## src/rtl/regfile_wb_arbiter_pkg.sv

```systemverilog
// Shared register-file geometry and writeback payload types for the writeback arbiter.
package regfile_wb_arbiter_pkg;

    localparam int unsigned XLEN     = 16;
    localparam int unsigned REG_AW   = 3;
    localparam int unsigned NUM_REGS = 8;
    localparam logic [REG_AW-1:0] REG_ZERO = REG_AW'(0);

    typedef struct packed {
        logic [REG_AW-1:0] rd;
        logic [XLEN-1:0]   dat;
    } wb_req_t;

    typedef enum logic [1:0] {
        GNT_NONE = 2'd0,
        GNT_A    = 2'd1,
        GNT_B    = 2'd2
    } gnt_e;

endpackage

```

## src/rtl/regfile_scoreboard.sv

```systemverilog
// Busy-bit scoreboard: marks destinations in flight at issue, clears them at commit,
// and stalls issue on any RAW/WAW hazard against a busy register.
module regfile_scoreboard
    import regfile_wb_arbiter_pkg::*;
(
    input  logic                clk,
    input  logic                rst_n,
    input  logic                iss_valid,
    input  logic [REG_AW-1:0]   iss_rd,
    input  logic [REG_AW-1:0]   iss_rs1,
    input  logic [REG_AW-1:0]   iss_rs2,
    input  logic [REG_AW-1:0]   commit_rd,
    output logic                iss_stall,
    output logic [NUM_REGS-1:0] busy
);

    logic [NUM_REGS-1:0] busy_q;
    logic [NUM_REGS-1:0] busy_d;
    logic                iss_fire;

    always_comb begin
        iss_stall = 1'b1;
        if (rst_n) begin
            iss_stall = iss_valid && (busy_q[iss_rs1] || busy_q[iss_rs2] || busy_q[iss_rd]);
        end
        iss_fire = iss_valid && !iss_stall && (iss_rd != REG_ZERO);
    end

    // Clear before set so a same-cycle set of the committing register wins.
    always_comb begin
        busy_d = busy_q;
        if (commit_rd != REG_ZERO) begin
            busy_d[commit_rd] = 1'b0;
        end
        if (iss_fire) begin
            busy_d[iss_rd] = 1'b1;
        end
        busy_d[0] = 1'b0;
    end

    always_ff @(posedge clk) begin
        if (!rst_n) begin
            busy_q <= '0;
        end else begin
            busy_q <= busy_d;
        end
    end

    assign busy = busy_q;

endmodule

```

## src/rtl/regfile_wb_arbiter.sv

```systemverilog
// Writeback arbiter between ALU (A) and load unit (B): sole driver of the register
// file write port, with a starvation counter that lets A win after STARVE_MAX refusals.
module regfile_wb_arbiter
    import regfile_wb_arbiter_pkg::*;
#(
    parameter int unsigned STARVE_MAX = 3
) (
    input  logic                clk,
    input  logic                rst_n,
    input  logic                a_valid,
    output logic                a_ready,
    input  logic [REG_AW-1:0]   a_rd,
    input  logic [XLEN-1:0]     a_dat,
    input  logic                b_valid,
    output logic                b_ready,
    input  logic [REG_AW-1:0]   b_rd,
    input  logic [XLEN-1:0]     b_dat,
    input  logic                iss_valid,
    input  logic [REG_AW-1:0]   iss_rd,
    input  logic [REG_AW-1:0]   iss_rs1,
    input  logic [REG_AW-1:0]   iss_rs2,
    output logic                iss_stall,
    output logic [REG_AW-1:0]   rf_tgt,
    output logic [XLEN-1:0]     rf_tgt_dat,
    output logic [NUM_REGS-1:0] busy
);

    localparam int unsigned CNT_W = 4;
    localparam logic [CNT_W-1:0] STARVE_LIM = CNT_W'(STARVE_MAX);

    logic [CNT_W-1:0] starve_q;
    logic [CNT_W-1:0] starve_d;
    wb_req_t          wb_q;
    wb_req_t          wb_d;
    gnt_e             gnt;

    // B has priority unless A has been refused STARVE_MAX times in a row.
    always_comb begin
        gnt = GNT_NONE;
        if (rst_n) begin
            if (a_valid && (!b_valid || (starve_q == STARVE_LIM))) begin
                gnt = GNT_A;
            end else if (b_valid) begin
                gnt = GNT_B;
            end
        end
        a_ready = (gnt == GNT_A);
        b_ready = (gnt == GNT_B);
    end

    always_comb begin
        wb_d     = '0;
        starve_d = starve_q;
        case (gnt)
            GNT_A:   wb_d = '{rd: a_rd, dat: a_dat};
            GNT_B:   wb_d = '{rd: b_rd, dat: b_dat};
            default: wb_d = '0;
        endcase
        if (wb_d.rd == REG_ZERO) begin
            wb_d.dat = '0;
        end
        if (a_valid) begin
            if (gnt == GNT_A) begin
                starve_d = '0;
            end else if (starve_q != STARVE_LIM) begin
                starve_d = starve_q + CNT_W'(1);
            end
        end
    end

    always_ff @(posedge clk) begin
        if (!rst_n) begin
            wb_q     <= '0;
            starve_q <= '0;
        end else begin
            wb_q     <= wb_d;
            starve_q <= starve_d;
        end
    end

    assign rf_tgt     = wb_q.rd;
    assign rf_tgt_dat = wb_q.dat;

    regfile_scoreboard u_scoreboard (
        .clk       (clk),
        .rst_n     (rst_n),
        .iss_valid (iss_valid),
        .iss_rd    (iss_rd),
        .iss_rs1   (iss_rs1),
        .iss_rs2   (iss_rs2),
        .commit_rd (wb_q.rd),
        .iss_stall (iss_stall),
        .busy      (busy)
    );

endmodule

```

## config.mk

```make
export PLATFORM = asap7
export DESIGN_NAME = regfile_wb_arbiter
export DESIGN_NICKNAME = d
export VERILOG_FILES = /design/src/rtl/regfile_wb_arbiter_pkg.sv /design/src/rtl/regfile_scoreboard.sv /design/src/rtl/regfile_wb_arbiter.sv
export SDC_FILE = /design/constraint.sdc
export NUM_CORES = 1
export LEC_CHECK = 0
export ABC_AREA = 1
export BUFFER_PORTS_ARGS = -buffer_cell BUFx2_ASAP7_75t_R
export CORE_UTILIZATION = 40
export CORNER = BC
export DETAILED_ROUTE_END_ITERATION = 10
export GPL_ROUTABILITY_DRIVEN = 0
export GPL_TIMING_DRIVEN = 0
export PLACE_DENSITY = 0.68
export SYNTH_ARGS = -nofsm -noshare
export SYNTH_HDL_FRONTEND = slang
export SYNTH_SLANG_ARGS = --single-unit
```

## constraint.sdc

```tcl
# times in ps, capacitances in fF
create_clock -name clk -period 290 [get_ports clk]
set_input_delay 0 -clock clk [delete_from_list [all_inputs] [get_ports clk]]
set_output_delay 0 -clock clk [all_outputs]
set_load 1 [all_outputs]
```

### Yosys cells after proc, flatten, opt, wreduce, memory -nomap -nowiden

Index checks and enable logic that the tools add are counted.

* register bits after elaboration: 31
* bits in latches: 0
* bits in writable memories: 0
* bits in read-only memories: 0
* input port bits: 52
* output and inout port bits: 30
* memories kept: 0

* add/subtract/negate cells: 1
* $mul: 0
* div/mod/pow operators: 0
* magnitude comparators: 6
* equality and inequality tests: 4
* shifts and indexed selects: 0
* mux-type cells: 19
* bitwise gates (word level): 4
* reduce and logical (&&, ||, !) cells: 17

Operators with widths (number)
* $pmux 19 s2: 1
* $lt 3x4->1 const B: 4
* $mux 8: 2
* $bmux 1 s3: 3
* $and 8x8->8: 1
* $mux 4: 2
* $not 8->8: 1
* $or 8x8->8: 1
* $demux 1 s3: 2
* $ge 3x1->1 const B: 2
* $logic_and 1x1->1: 6
* $mux 1: 6
* $mux 2: 3
* $reduce_bool 3->1: 2
* $add 4x1->4 const B: 1
* $eq 4x2->1 const B: 1
* $ne 4x2->1 const B: 1
* $logic_not 3->1: 1
* $logic_or 1x1->1: 3
* $eq 2x1->1 const B: 1
* $eq 2x2->1 const B: 1
* $logic_not 1->1: 2
* $reduce_and 2->1: 1
* $reduce_bool 2->1: 1
* 2 further kinds: 2

### Depth between registers and ports, before layout

Gate-level depths: netlist of run 1.

* depth in word-level cells: 10
* gate-level depth with buffers: 10

### Hierarchy

A second synthesis of run 1 with hierarchy kept.

* cells, all modules: 224
* area, all modules: 27.527 um2

Modules (own cells, without submodules)
* regfile_wb_arbiter: instances 1, cells an instance 119, area each 16.242 um2, sequential area each 6.707 um2
* regfile_scoreboard: instances 1, cells an instance 105, area each 11.285 um2, sequential area each 2.041 um2

### Worst setup path before layout of run 1

No wires, ideal clock.

* path kind: register -> register
* start point: reg starve_q[2]
* end point: reg wb_q (netlist bit rf_tgt_dat[10])
* setup time: 14.6 ps
* arrival time: 201.8 ps
* required time: 275.4 ps
* path slack: 73.6 ps
* cell stages (with the launch flop): 9
* buffers on the path: 1
* clock period less this slack: 216.4 ps
* path through: DFFHQNx1 > INVx2 > OR4x1 > AOI21x1 > NAND2x1 > INVx2 > AOI22x1 > BUFx6f > AOI21x1

* longest elaborated chain between the ends: 9
* elaborated cells on any way between the ends: 10

RTL lines
* start: declaration: RTL line regfile_wb_arbiter.sv:31 `logic [CNT_W-1:0] starve_q;`
* start signal: assignment: RTL line regfile_wb_arbiter.sv:77 `starve_q <= starve_d;`
* $eq 4x2->1 *: RTL line regfile_wb_arbiter.sv:41 `if (a_valid && (!b_valid || (starve_q == STARVE_LIM))) begin`
* $logic_or 1x1->1 *: RTL line regfile_wb_arbiter.sv:41
* $logic_and 1x1->1 *: RTL line regfile_wb_arbiter.sv:41
* $mux 2 *: RTL line regfile_wb_arbiter.sv:41
* $mux 2 *: RTL line regfile_wb_arbiter.sv:40 `if (rst_n) begin`
* $eq 2x2->1 / $eq 2x1->1 (equally long branches): RTL line regfile_wb_arbiter.sv:54 `case (gnt)`
* $pmux 19 s2 *: RTL line regfile_wb_arbiter.sv:54
* $logic_not 3->1: RTL line regfile_wb_arbiter.sv:59 `if (wb_d.rd == REG_ZERO) begin`
* $reduce_or 2->1 (no line)
* end signal: assignment: RTL line regfile_wb_arbiter.sv:76 `wb_q <= wb_d;`
* end: declaration: RTL line regfile_wb_arbiter.sv:33 `wb_req_t wb_q;`

Mark *: on every way between the ends. The rest lies on a longest branch, timed or not.
A chain may end at the register's enable or synchronous reset.

### Worst setup path after layout of run 1

* start point: reg starve_q[2]
* end point: reg wb_q (netlist bit rf_tgt_dat[13])

Same word-level chain as after synthesis.

==> flow_metrics.env, run 1 <==
export IMPL_status="complete, no violations"
export IMPL_clockBufferDepth=2
export IMPL_worstMarginPinSlew_ps=77.0
export IMPL_post_route_period_util_pct=84.7
export IMPL_grt_max_degree=11
export IMPL_wl_m3_um=334
export IMPL_portBuffers=78
export IMPL_cts_num_sinks=30
export IMPL_antennaDiodeCount=0
export IMPL_cp_arrival_ps=275
export IMPL_ios=82
export IMPL_endpoint_kind="register"
export IMPL_fmax_ghz=4.07
export IMPL_clk_pin_slew_worst_paths_ps=20
export IMPL_initial_core_util_pct=41.4
export IMPL_ys_seq_elements=30
export IMPL_vias=2524
export IMPL_synth_top_area_cell="DFFHQNx1"
export IMPL_max_slew_margin_pct=75.9
export IMPL_cts_buffers=5
export IMPL_setup_viol=0
export IMPL_critPathKind="reg -> reg"
export IMPL_avgSynthCellArea_um2=0.123
export IMPL_syn_nets=265
export IMPL_die_x_um=10.1
export IMPL_nNetsFinal=444
export IMPL_yosysTopAreaCellShare_pct=33.5
export IMPL_yosysSeqAreaShare_pct=33.5
export IMPL_m2Wirelength_um=244
export IMPL_drv_slew=0
export IMPL_wl_um=701
export IMPL_startpoint="starve_q[2]"
export IMPL_power_density_mw_per_mm2=9280
export IMPL_grt_pass1_wl_mm=1.14
export IMPL_min_path_type="in -> reg"
export IMPL_wl_m4_um=101
export IMPL_hpwl_um=455
export IMPL_coreArea_um2=63.0
export IMPL_drv_cap=0
export IMPL_final_hold_viol_count=0
export IMPL_p_leak_nw=24.6
export IMPL_grt_pass1_vias=2493
export IMPL_required_ps=320
export IMPL_skew_ps=2.81
export IMPL_holdWs_ps=1.90
export IMPL_min_period_ps=246
export IMPL_fillers=306
export IMPL_wl_per_cell_um=1.55
export IMPL_hold_path_startpoint="a_rd[0]"
export IMPL_path_max_fanout=10
export IMPL_die_area_um2=102
export IMPL_peakVddDrop_uv=2470
export IMPL_drive_gt1_share_pct=51.1
export IMPL_synth_area_um2=26.1
export IMPL_power_total_w=0.000381
export IMPL_ys_types=25
export IMPL_r2r_start="starve_q[2]"
export IMPL_row_count=29
export IMPL_yosys_top_cells_area="DFFHQNx1 34%, AOI21x1 15%, AOI22x1 9.5%"
export IMPL_drc=0
export IMPL_detail_route_antenna_nets=0
export IMPL_vias_per_cell=5.60
export IMPL_fp_dieH_um=10.1
export IMPL_start_kind="register"
export IMPL_synthesis_instances=213
export IMPL_cts_setup_buffers=0
export IMPL_final_cell_mix="183 x BUFx2, 41 x INVx1, 33 x AOI21x1"
export IMPL_rsz0062_at_grt="no"
export IMPL_cts_root_buf="BUFx2"
export IMPL_dr_first_iter_drc_count=31
export IMPL_finalSetupTns_ps=0
export IMPL_cts_tree="done"
export IMPL_overflow=0
export IMPL_syn2layout_area_growth_pct=57.2
export IMPL_yosys_warnings=1
export IMPL_dr_pass1_iters=2
export IMPL_htree_levels=2
export IMPL_grtUsageTotal_pct=8.88
export IMPL_final_common_cell="BUFx2"
export IMPL_worstSkewPairLatency_ps=37
critical path, cell delays in order (launching register included):
cell and delay, ps:
DFFHQNx1 46, INVx2 8, OR4x1 27, AOI21x1 19, NAND2x1 17, INVx2 24
BUFx2 36, AOI22x1 16, BUFx2 18, AOI21x1 9, BUFx2 14
cell type report:
class                           instances  area [um2]  area share [%]
Multi-Input combinational cell        129        14.4            35.1
Inverter                               45        2.06            5.01
Sequential cell                        30        8.75            21.3
Tap cell                               58        1.69            4.12
Clock buffer                            8       0.714            1.74
Timing Repair Buffer                  172        12.5            30.5
Buffer                                  8       0.846            2.06
Tie cell                                1      0.0437           0.107
what timing repair did:
item | in CTS | in global routing
hold buffers | 93 | 1
resized for setup | 0 | 0
hold endpoints to repair | 28 | 1
synth_stat cells (all sizes together):
cell type,instances
TIELO,1
DFFHQN,30
OR4,1
AND3,10
NAND3,8
OA21,2
AO21,9
OAI21,8
AND2,2
INV,45
NOR2,25
XOR2,1
AOI22,17
AOI21,33
BUF,8
OAI22,1
NAND2,10
OR3,2
state kept, by name (all words and copies together) (netlist names):
register	count
rf_tgt_dat	16
u_scoreboard.busy	7
starve_q	4
rf_tgt	3
stage by stage:
stage / utilization, % / instance area (um2) / cells / setup slack (ps)
after global routing: 65.2 / 41.1 / 451 / 36.1
after floorplan: - / 26.1 / 213 / 73.6
after detailed placement: 53.2 / 33.5 / 349 / 58.0
after global placement: 53.2 / 33.5 / 349 / 58.0
after CTS: 65.1 / 41.0 / 450 / 47.4
final: 65.2 / 41.1 / 451 / 44.3
power breakdown:
part | leakage (nW) | internal (W) | switching (W)
logic | 19.2 | 0.0000560 | 0.0000559
clock network | 0.478 | 0.0000479 | 0.0000532
registers | 4.92 | 0.000163 | 0.00000433
total | 24.6 | 0.000267 | 0.000113
logic make-up after synthesis:
kind of cell | count (synthesis) | share of synthesized area, %
AOI/OAI and AO/OA | 70 | 32.2
xor gates and xnor gates | 1 | 0.614
buffers and inverters | 53 | 11.1
DFF | 30 | 33.5
other | 1 | 0.168
and+or+nand+nor | 58 | 22.4
worst paths after layout:
path	end	slack [ps]	depth (start not counted)
min	rf_tgt[0]	2	4
min reg2reg	starve_q[2]	47	2
max reg2reg	rf_tgt_dat[13]	44	10
max	rf_tgt_dat[13]	44	10
per-layer routing:
layer,track usage [%],share of wire (%),vias to the layer above
M7,0,0,-
M6,0,0,0
M5,2.32,3.0,0
M4,5.72,14,32
M3,18.2,48,170
M2,17.0,35,1271
M1,-,-,1051
No activity file was read; power rests on OpenSTA's default activity.
==> run 2, diff against run 1 <==
--- a/config.mk
+++ b/config.mk
@@ -12,7 +12,7 @@
 export DETAILED_ROUTE_END_ITERATION = 10
 export GPL_ROUTABILITY_DRIVEN = 0
 export GPL_TIMING_DRIVEN = 0
-export PLACE_DENSITY = 0.68
+export PLACE_DENSITY = 0.71
 export SYNTH_ARGS = -nofsm -noshare
 export SYNTH_HDL_FRONTEND = slang
 export SYNTH_SLANG_ARGS = --single-unit
==> constraint.sdc (replaced) <==
# times in ps, capacitances in fF
create_clock -name clk -period 220 [get_ports clk]
set_input_delay 0 -clock clk [delete_from_list [all_inputs] [get_ports clk]]
set_output_delay 0 -clock clk [all_outputs]
set_load 1 [all_outputs]
==> run 2 against run 1 <==
  * Register-to-register slack got worse by 42 ps
  * Worst hold slack worse by 1.8 ps
  * Sequential share of layout area shrank 1.5 points
  * Sequential cell count unchanged
  * Largest cell class is now buffers
==> flow_metrics.env, run 2 (synthesized netlist as in run 1, its figures left out) <==
export IMPL_place_ws_ps=-11.5
export IMPL_cpMostUsedCell="BUFx3"
export IMPL_min_path_type="in -> reg"
export IMPL_initial_core_util_pct=41.4
export IMPL_wl_per_cell_um=1.76
export IMPL_path_max_fanout=10
export IMPL_fp_dieH_um=10.1
export IMPL_wl_m3_um=409
export IMPL_final_common_cell="BUFx2"
export IMPL_crit_chain="INVx2, OR4x1, AOI21x1, BUFx3, NAND2x2, INVx3, BUFx3, AOI22x1, BUFx3, BUFx6f, AOI21x1"
export IMPL_max_slew_margin_pct=83.8
export IMPL_grt_pass1_vias=2676
export IMPL_cts_root_buf="BUFx2"
export IMPL_row_count=29
export IMPL_fin_cells=480
export IMPL_post_route_period_util_pct=98.8
export IMPL_p_leak_nw=27.2
export IMPL_holdWs_ps=0.0577
export IMPL_final_hold_viol_count=0
export IMPL_syn2layout_area_growth_pct=69.4
export IMPL_die_x_um=10.1
export IMPL_ios=82
export IMPL_rsz0062_at_grt="yes"
export IMPL_detail_route_antenna_nets=0
export IMPL_critPathKind="reg -> reg"
export IMPL_drive_gt1_share_pct=54.7
export IMPL_coreArea_um2=63.0
export IMPL_worstSkewPairLatency_ps=38
export IMPL_cts_tree="done"
export IMPL_vias=2801
export IMPL_portBuffers=78
export IMPL_dr_pass1_iters=3
export IMPL_critPathMaxStageDelay_ps=45
export IMPL_p_sw_share_pct=27.5
export IMPL_wl_m4_um=115
export IMPL_power_density_mw_per_mm2=13600
export IMPL_min_period_ps=217
export IMPL_setup_viol=0
export IMPL_m2Wirelength_um=294
export IMPL_utilization_pct=70.2
export IMPL_final_cell_mix="190 x BUFx2, 41 x INVx1, 33 x AOI21x1"
export IMPL_dr_first_iter_drc_count=27
export IMPL_htree_levels=2
export IMPL_nNetsFinal=473
export IMPL_worstMarginPinSlew_ps=51.8
export IMPL_peakVddDrop_uv=4960
export IMPL_top_layer="M5"
export IMPL_grtUsageTotal_pct=9.54
export IMPL_skew_ps=3.64
export IMPL_drv_slew=0
export IMPL_p_int_w=0.000437
export IMPL_die_area_um2=102
export IMPL_p_clk_share_pct=34.8
export IMPL_overflow=0
export IMPL_dp_cells=349
export IMPL_grt_max_degree=11
export IMPL_hpwl_um=438
export IMPL_cts_buffers=5
export IMPL_antennaDiodeCount=0
export IMPL_required_ps=248
export IMPL_switching_power_w=0.000166
export IMPL_pwr_share_comb_pct=28.4
export IMPL_fin_ws_ps=2.59
export IMPL_status="complete, no violations"
export IMPL_cp_arrival_ps=245
export IMPL_clk_pin_slew_worst_paths_ps=24
export IMPL_wl_um=847
export IMPL_vias_per_cell=5.84
export IMPL_cts_num_sinks=30
export IMPL_start_kind="register"
export IMPL_grt_pass1_wl_mm=1.24
export IMPL_drc=0
export IMPL_power_total_w=0.000603
export IMPL_endpoint_kind="register"
export IMPL_largest_reg_flops=16
export IMPL_clockBufferDepth=2
export IMPL_sequentialPowerShare_pct=36.7
export IMPL_drv_cap=0
export IMPL_cp_slowest_cell="DFFHQNx1"
export IMPL_fmax_ghz=4.60
==> run 2: per-layer routing <==
layer	global-route usage, %	vias up
M1	-	1109
M2	19.0	1451
M3	19.5	207
M4	5.39	34
M5	2.45	0
M6	0	0
M7	0	-
==> run 2: repair_timing <==
| item | 4_1_cts | 5_1_grt |
|---|---|---|
| hold buffers | 101 | 3 |
| endpoints found under the setup margin | 13 | 19 |
| gates resized for setup | 6 | 5 |
| setup buffers | 6 | 12 |
| cloned | 0 | 1 |
| hold endpoints to repair | 27 | 3 |
| pin swaps | 2 | 3 |
==> run 2: metrics by stage <==
step / TNS [ps] / area [um2]
6_report: 0 / 44.2
5_1_grt: -4.76 / 44.2
4_1_cts: 0 / 42.7
3_5_place_dp: -116 / 33.5
3_3_place_gp: -117 / 33.5
2_1_floorplan: 0 / 26.1
==> run 2: worst paths after layout <==
| path | from | to | slack, ps | depth (start not counted) |
|---|---|---|---|---|
| worst min register to register | starve_q[1] | starve_q[1] | 52 | 2 |
| worst min-delay path | iss_rd[1] | u_scoreboard.busy[7] | 0.06 | 4 |
| worst max-delay path | starve_q[2] | rf_tgt_dat[6] | 3 | 11 |
| worst max register to register | starve_q[2] | rf_tgt_dat[6] | 3 | 11 |
==> run 2: final cells by class <==
type | count | area (um2)
Tie cell | 1 | 0.0437
Inverter | 45 | 2.07
Clock buffer | 8 | 1.15
Tap cell | 58 | 1.69
Multi-Input combinational cell | 129 | 14.5
Sequential cell | 30 | 8.75
Timing Repair Buffer | 200 | 14.9
Timing Repair inverter | 1 | 0.0583
Buffer | 8 | 1.08
Fill cell | 265 | 18.8
==> run 2: worst max-delay path, delay by kind of cell, from the launching register on <==
family	cells	cell delay, ps
AOI/OAI and AO/OA	3	37
buffers and inverters	6	82
DFF	1	45
and+or+nand+nor	2	37
==> run 2: power by group through the flow <==
| stage | combinational, W | sequential [W] | clock (W) |
|---|---|---|---|
| after detailed placement | 0.000109 | 0.000229 | 0 |
| after floorplan | 0.0000683 | 0.000228 | 0 |
| after global placement | 0.000109 | 0.000229 | 0 |
| final | 0.000171 | 0.000221 | 0.000210 |
| after global routing | 0.000177 | 0.000222 | 0.000217 |
| after CTS | 0.000152 | 0.000221 | 0.000211 |
==> run 3, diff against run 2 <==
--- a/config.mk
+++ b/config.mk
@@ -5,7 +5,6 @@
 export SDC_FILE = /design/constraint.sdc
 export NUM_CORES = 1
 export LEC_CHECK = 0
-export ABC_AREA = 1
 export BUFFER_PORTS_ARGS = -buffer_cell BUFx2_ASAP7_75t_R
 export CORE_UTILIZATION = 40
 export CORNER = BC
==> run 3 against run 2 <==
  * Combinational power fell by 12%
  * Global-route usage fell by 1.2 points
  * Total power fell by 13%
  * Cell area fell by 13%
  * Sequential cell count did not move
  * Clock skew fell by 0.83 ps
  * Synthesized area fell by 2.1%
  * Critical path depth fell by 4
  * Maximum frequency rose by 2.8%
  * First-iteration DRC count rose by 70%
  * Wire length fell by 21%
  * Utilization fell by 8.6 points
  * Critical path type unchanged
==> flow_metrics.env, run 3 <==
export IMPL_final_cell_mix="155 x BUFx2, 37 x INVx1, 30 x DFFHQNx1"
export IMPL_wl_um=667
export IMPL_syn2layout_area_growth_pct=49.9
export IMPL_setup_viol=0
export IMPL_ys_seq_elements=30
export IMPL_die_area_um2=99.9
export IMPL_yosysTopAreaCellShare_pct=34.2
export IMPL_skew_ps=2.81
export IMPL_cts_num_sinks=30
export IMPL_synth_compound_gate_area_share_pct=25.8
export IMPL_synth_xor_area_share_pct=0.627
export IMPL_fmax_ghz=4.73
export IMPL_ys_types=35
export IMPL_synth_top_area_cell="DFFHQNx1"
export IMPL_detail_route_antenna_nets=0
export IMPL_place_ws_ps=7.92
export IMPL_grt_pass1_wl_mm=1.06
export IMPL_post_route_period_util_pct=96.2
export IMPL_peakVddDrop_uv=3200
export IMPL_portBuffers=80
export IMPL_syn_nets=265
export IMPL_required_ps=250
export IMPL_cts_buffers=5
export IMPL_worstSkewPairLatency_ps=36
export IMPL_worst_r2r_setup_slack_ps=8
export IMPL_drv_cap=0
export IMPL_wl_per_cell_um=1.59
export IMPL_fin_ws_ps=8.45
export IMPL_worstMarginPinSlew_ps=40.4
export IMPL_path_max_fanout=10
export IMPL_cts_setup_buffers=0
export IMPL_final_hold_viol_count=0
export IMPL_clk_pin_slew_worst_paths_ps=22
export IMPL_yosys_top_cells_area="DFFHQNx1 34%, AND2x2 9.9%, AO32x1 8.2%"
export IMPL_crit_path_end="rf_tgt_dat[5]"
export IMPL_p_leak_nw=23.3
export IMPL_cts_tree="done"
export IMPL_grt_max_degree=11
export IMPL_synthArstFlopShare_pct=0
export IMPL_multi_input_area_um2=14.3
export IMPL_placed_cell_area_um2=33.1
export IMPL_synthesis_instances=213
export IMPL_coreArea_um2=62.2
export IMPL_clockBufferDepth=2
export IMPL_yosys_area_share_simple_pct=29.4
export IMPL_synth_adder_area_share_pct=0
export IMPL_stdcell_area_um2=38.3
export IMPL_fillers=318
export IMPL_status="complete, no violations"
export IMPL_yosys_top_cells_count="37 x INVx1, 30 x DFFHQNx1, 29 x AND2x2, 18 x AO32x1, 13 x AND3x1"
export IMPL_largest_reg_flops=16
export IMPL_vias_per_cell=6.04
export IMPL_critPathKind="reg -> reg"
export IMPL_yosysMostFrequentCell="INVx1"
export IMPL_worstReg2RegEnd="rf_tgt_dat[5]"
export IMPL_hpwl_um=480
export IMPL_ys_flop_type="DFFHQNx1"
export IMPL_dr_first_iter_drc_count=46
export IMPL_die_x_um=9.99
export IMPL_antennaDiodeCount=0
export IMPL_grtUsageTotal_pct=8.32
export IMPL_power_density_mw_per_mm2=13800
export IMPL_r2r_cells=7
export IMPL_rsz0062_at_grt="no"
export IMPL_overflow=0
export IMPL_fp_dieH_um=9.99
export IMPL_cts_root_buf="BUFx2"
export IMPL_min_path_type="in -> reg"
export IMPL_drv_slew=0
export IMPL_hold_path_startpoint="a_dat[3]"
export IMPL_row_count=29
export IMPL_ios=82
export IMPL_drive_gt1_share_pct=58.6
export IMPL_nNetsFinal=413
export IMPL_synth_comb_area_leader="simple AND/OR/NAND/NOR gates"
export IMPL_final_common_cell="BUFx2"
export IMPL_r2r_start="starve_q[0]"
export IMPL_initial_core_util_pct=41.1
export IMPL_yosysSeqAreaShare_pct=34.2
export IMPL_min_period_ps=212
export IMPL_grt_pass1_vias=2549
export IMPL_endpoint_kind="register"
export IMPL_avgSynthCellArea_um2=0.120
export IMPL_cp_arrival_ps=241
export IMPL_seq_area_um2=8.75
export IMPL_dr_pass1_iters=2
export IMPL_start_kind="register"
export IMPL_utilization_pct=61.6
export IMPL_yosys_warnings=1
export IMPL_htree_levels=2
export IMPL_startpoint="starve_q[0]"
export IMPL_synth_area_um2=25.6
export IMPL_max_slew_margin_pct=87.4
export IMPL_vias=2536
export IMPL_finalSetupTns_ps=0
export IMPL_drc=0
[run 3: cell count changes in the layout (fill, tap and decap cells not counted), moves of 7 or more]
cell | before | now
BUFx2 | 190 | 155
AOI21x1 | 33 | 0
AND2x2 | 2 | 29
AO32x1 | 0 | 18
BUFx3 | 18 | 0
AOI22x1 | 17 | 1
NOR2x1 | 23 | 7
NAND3x1 | 8 | 0
OAI21x1 | 8 | 1
[run 3: metal layers]
layer	track usage [%]	up-vias	wire length, um
M4	2.47	73	55
M6	0	0	0
M1	-	1045	-
M2	15.4	1248	219
M3	17.8	170	338
M7	0	-	0
M5	4.54	0	53
[run 3: repair_timing]
| action | CTS | global route |
|---|---|---|
| setup endpoints to repair | 0 | 0 |
| gates resized for setup | 0 | 0 |
| hold buffers | 57 | 4 |
| endpoints found under the hold margin | 21 | 4 |
[run 3: power breakdown]
group          switching [W]  internal (W)
logic              0.0000645     0.0000867
registers         0.00000651      0.000221
clock network      0.0000709     0.0000776
total               0.000142      0.000385
[run 3: cell type report]
cell class	count	area share, %
tie	1	0.114
buffer	10	2.28
timing repair buffer	141	26.8
clock buffer	8	2.05
sequential	30	22.8
multi-input combinational	135	37.3
inverter	37	4.22
tap	58	4.41
[run 3: logic make-up (layout without fill, tap and decap cells)]
kind of cell	count (synthesis)	in the layout
buffers and inverters	47	196
and+or+nand+nor	80	80
AOI/OAI and AO/OA	54	54
DFF	30	30
xor gates and xnor gates	1	1
other	1	1
[run 3: worst min-delay path by stage]
stage / end / slack (ps) / cells after the start
finish: rf_tgt_dat[3] / 1 / 4
global route: rf_tgt_dat[4] / 0.05 / 4
CTS: rf_tgt_dat[13] / 0.07 / 4
detailed placement: rf_tgt_dat[10] / 26 / 3
global placement: rf_tgt_dat[7] / 26 / 3
floorplan: iss_stall / 11 / 1
[run 3: metrics by stage]
stage               total power, W  hold WS, ps  instances
floorplan                 0.000310         11.1        213
global placement          0.000357         26.3        351
detailed placement        0.000358         26.3        351
CTS                       0.000525       0.0722        416
global route              0.000542       0.0514        420
finish                    0.000527         1.10        420
[run 3: worst max-delay path: stages, from the launching register on]
cell and delay [ps]:
DFFHQNx1 54, OR2x6 24, OA31x2 29, AO33x2 27, BUFx6f 12, AO211x2 22
BUFx6f 18, AND2x2 15
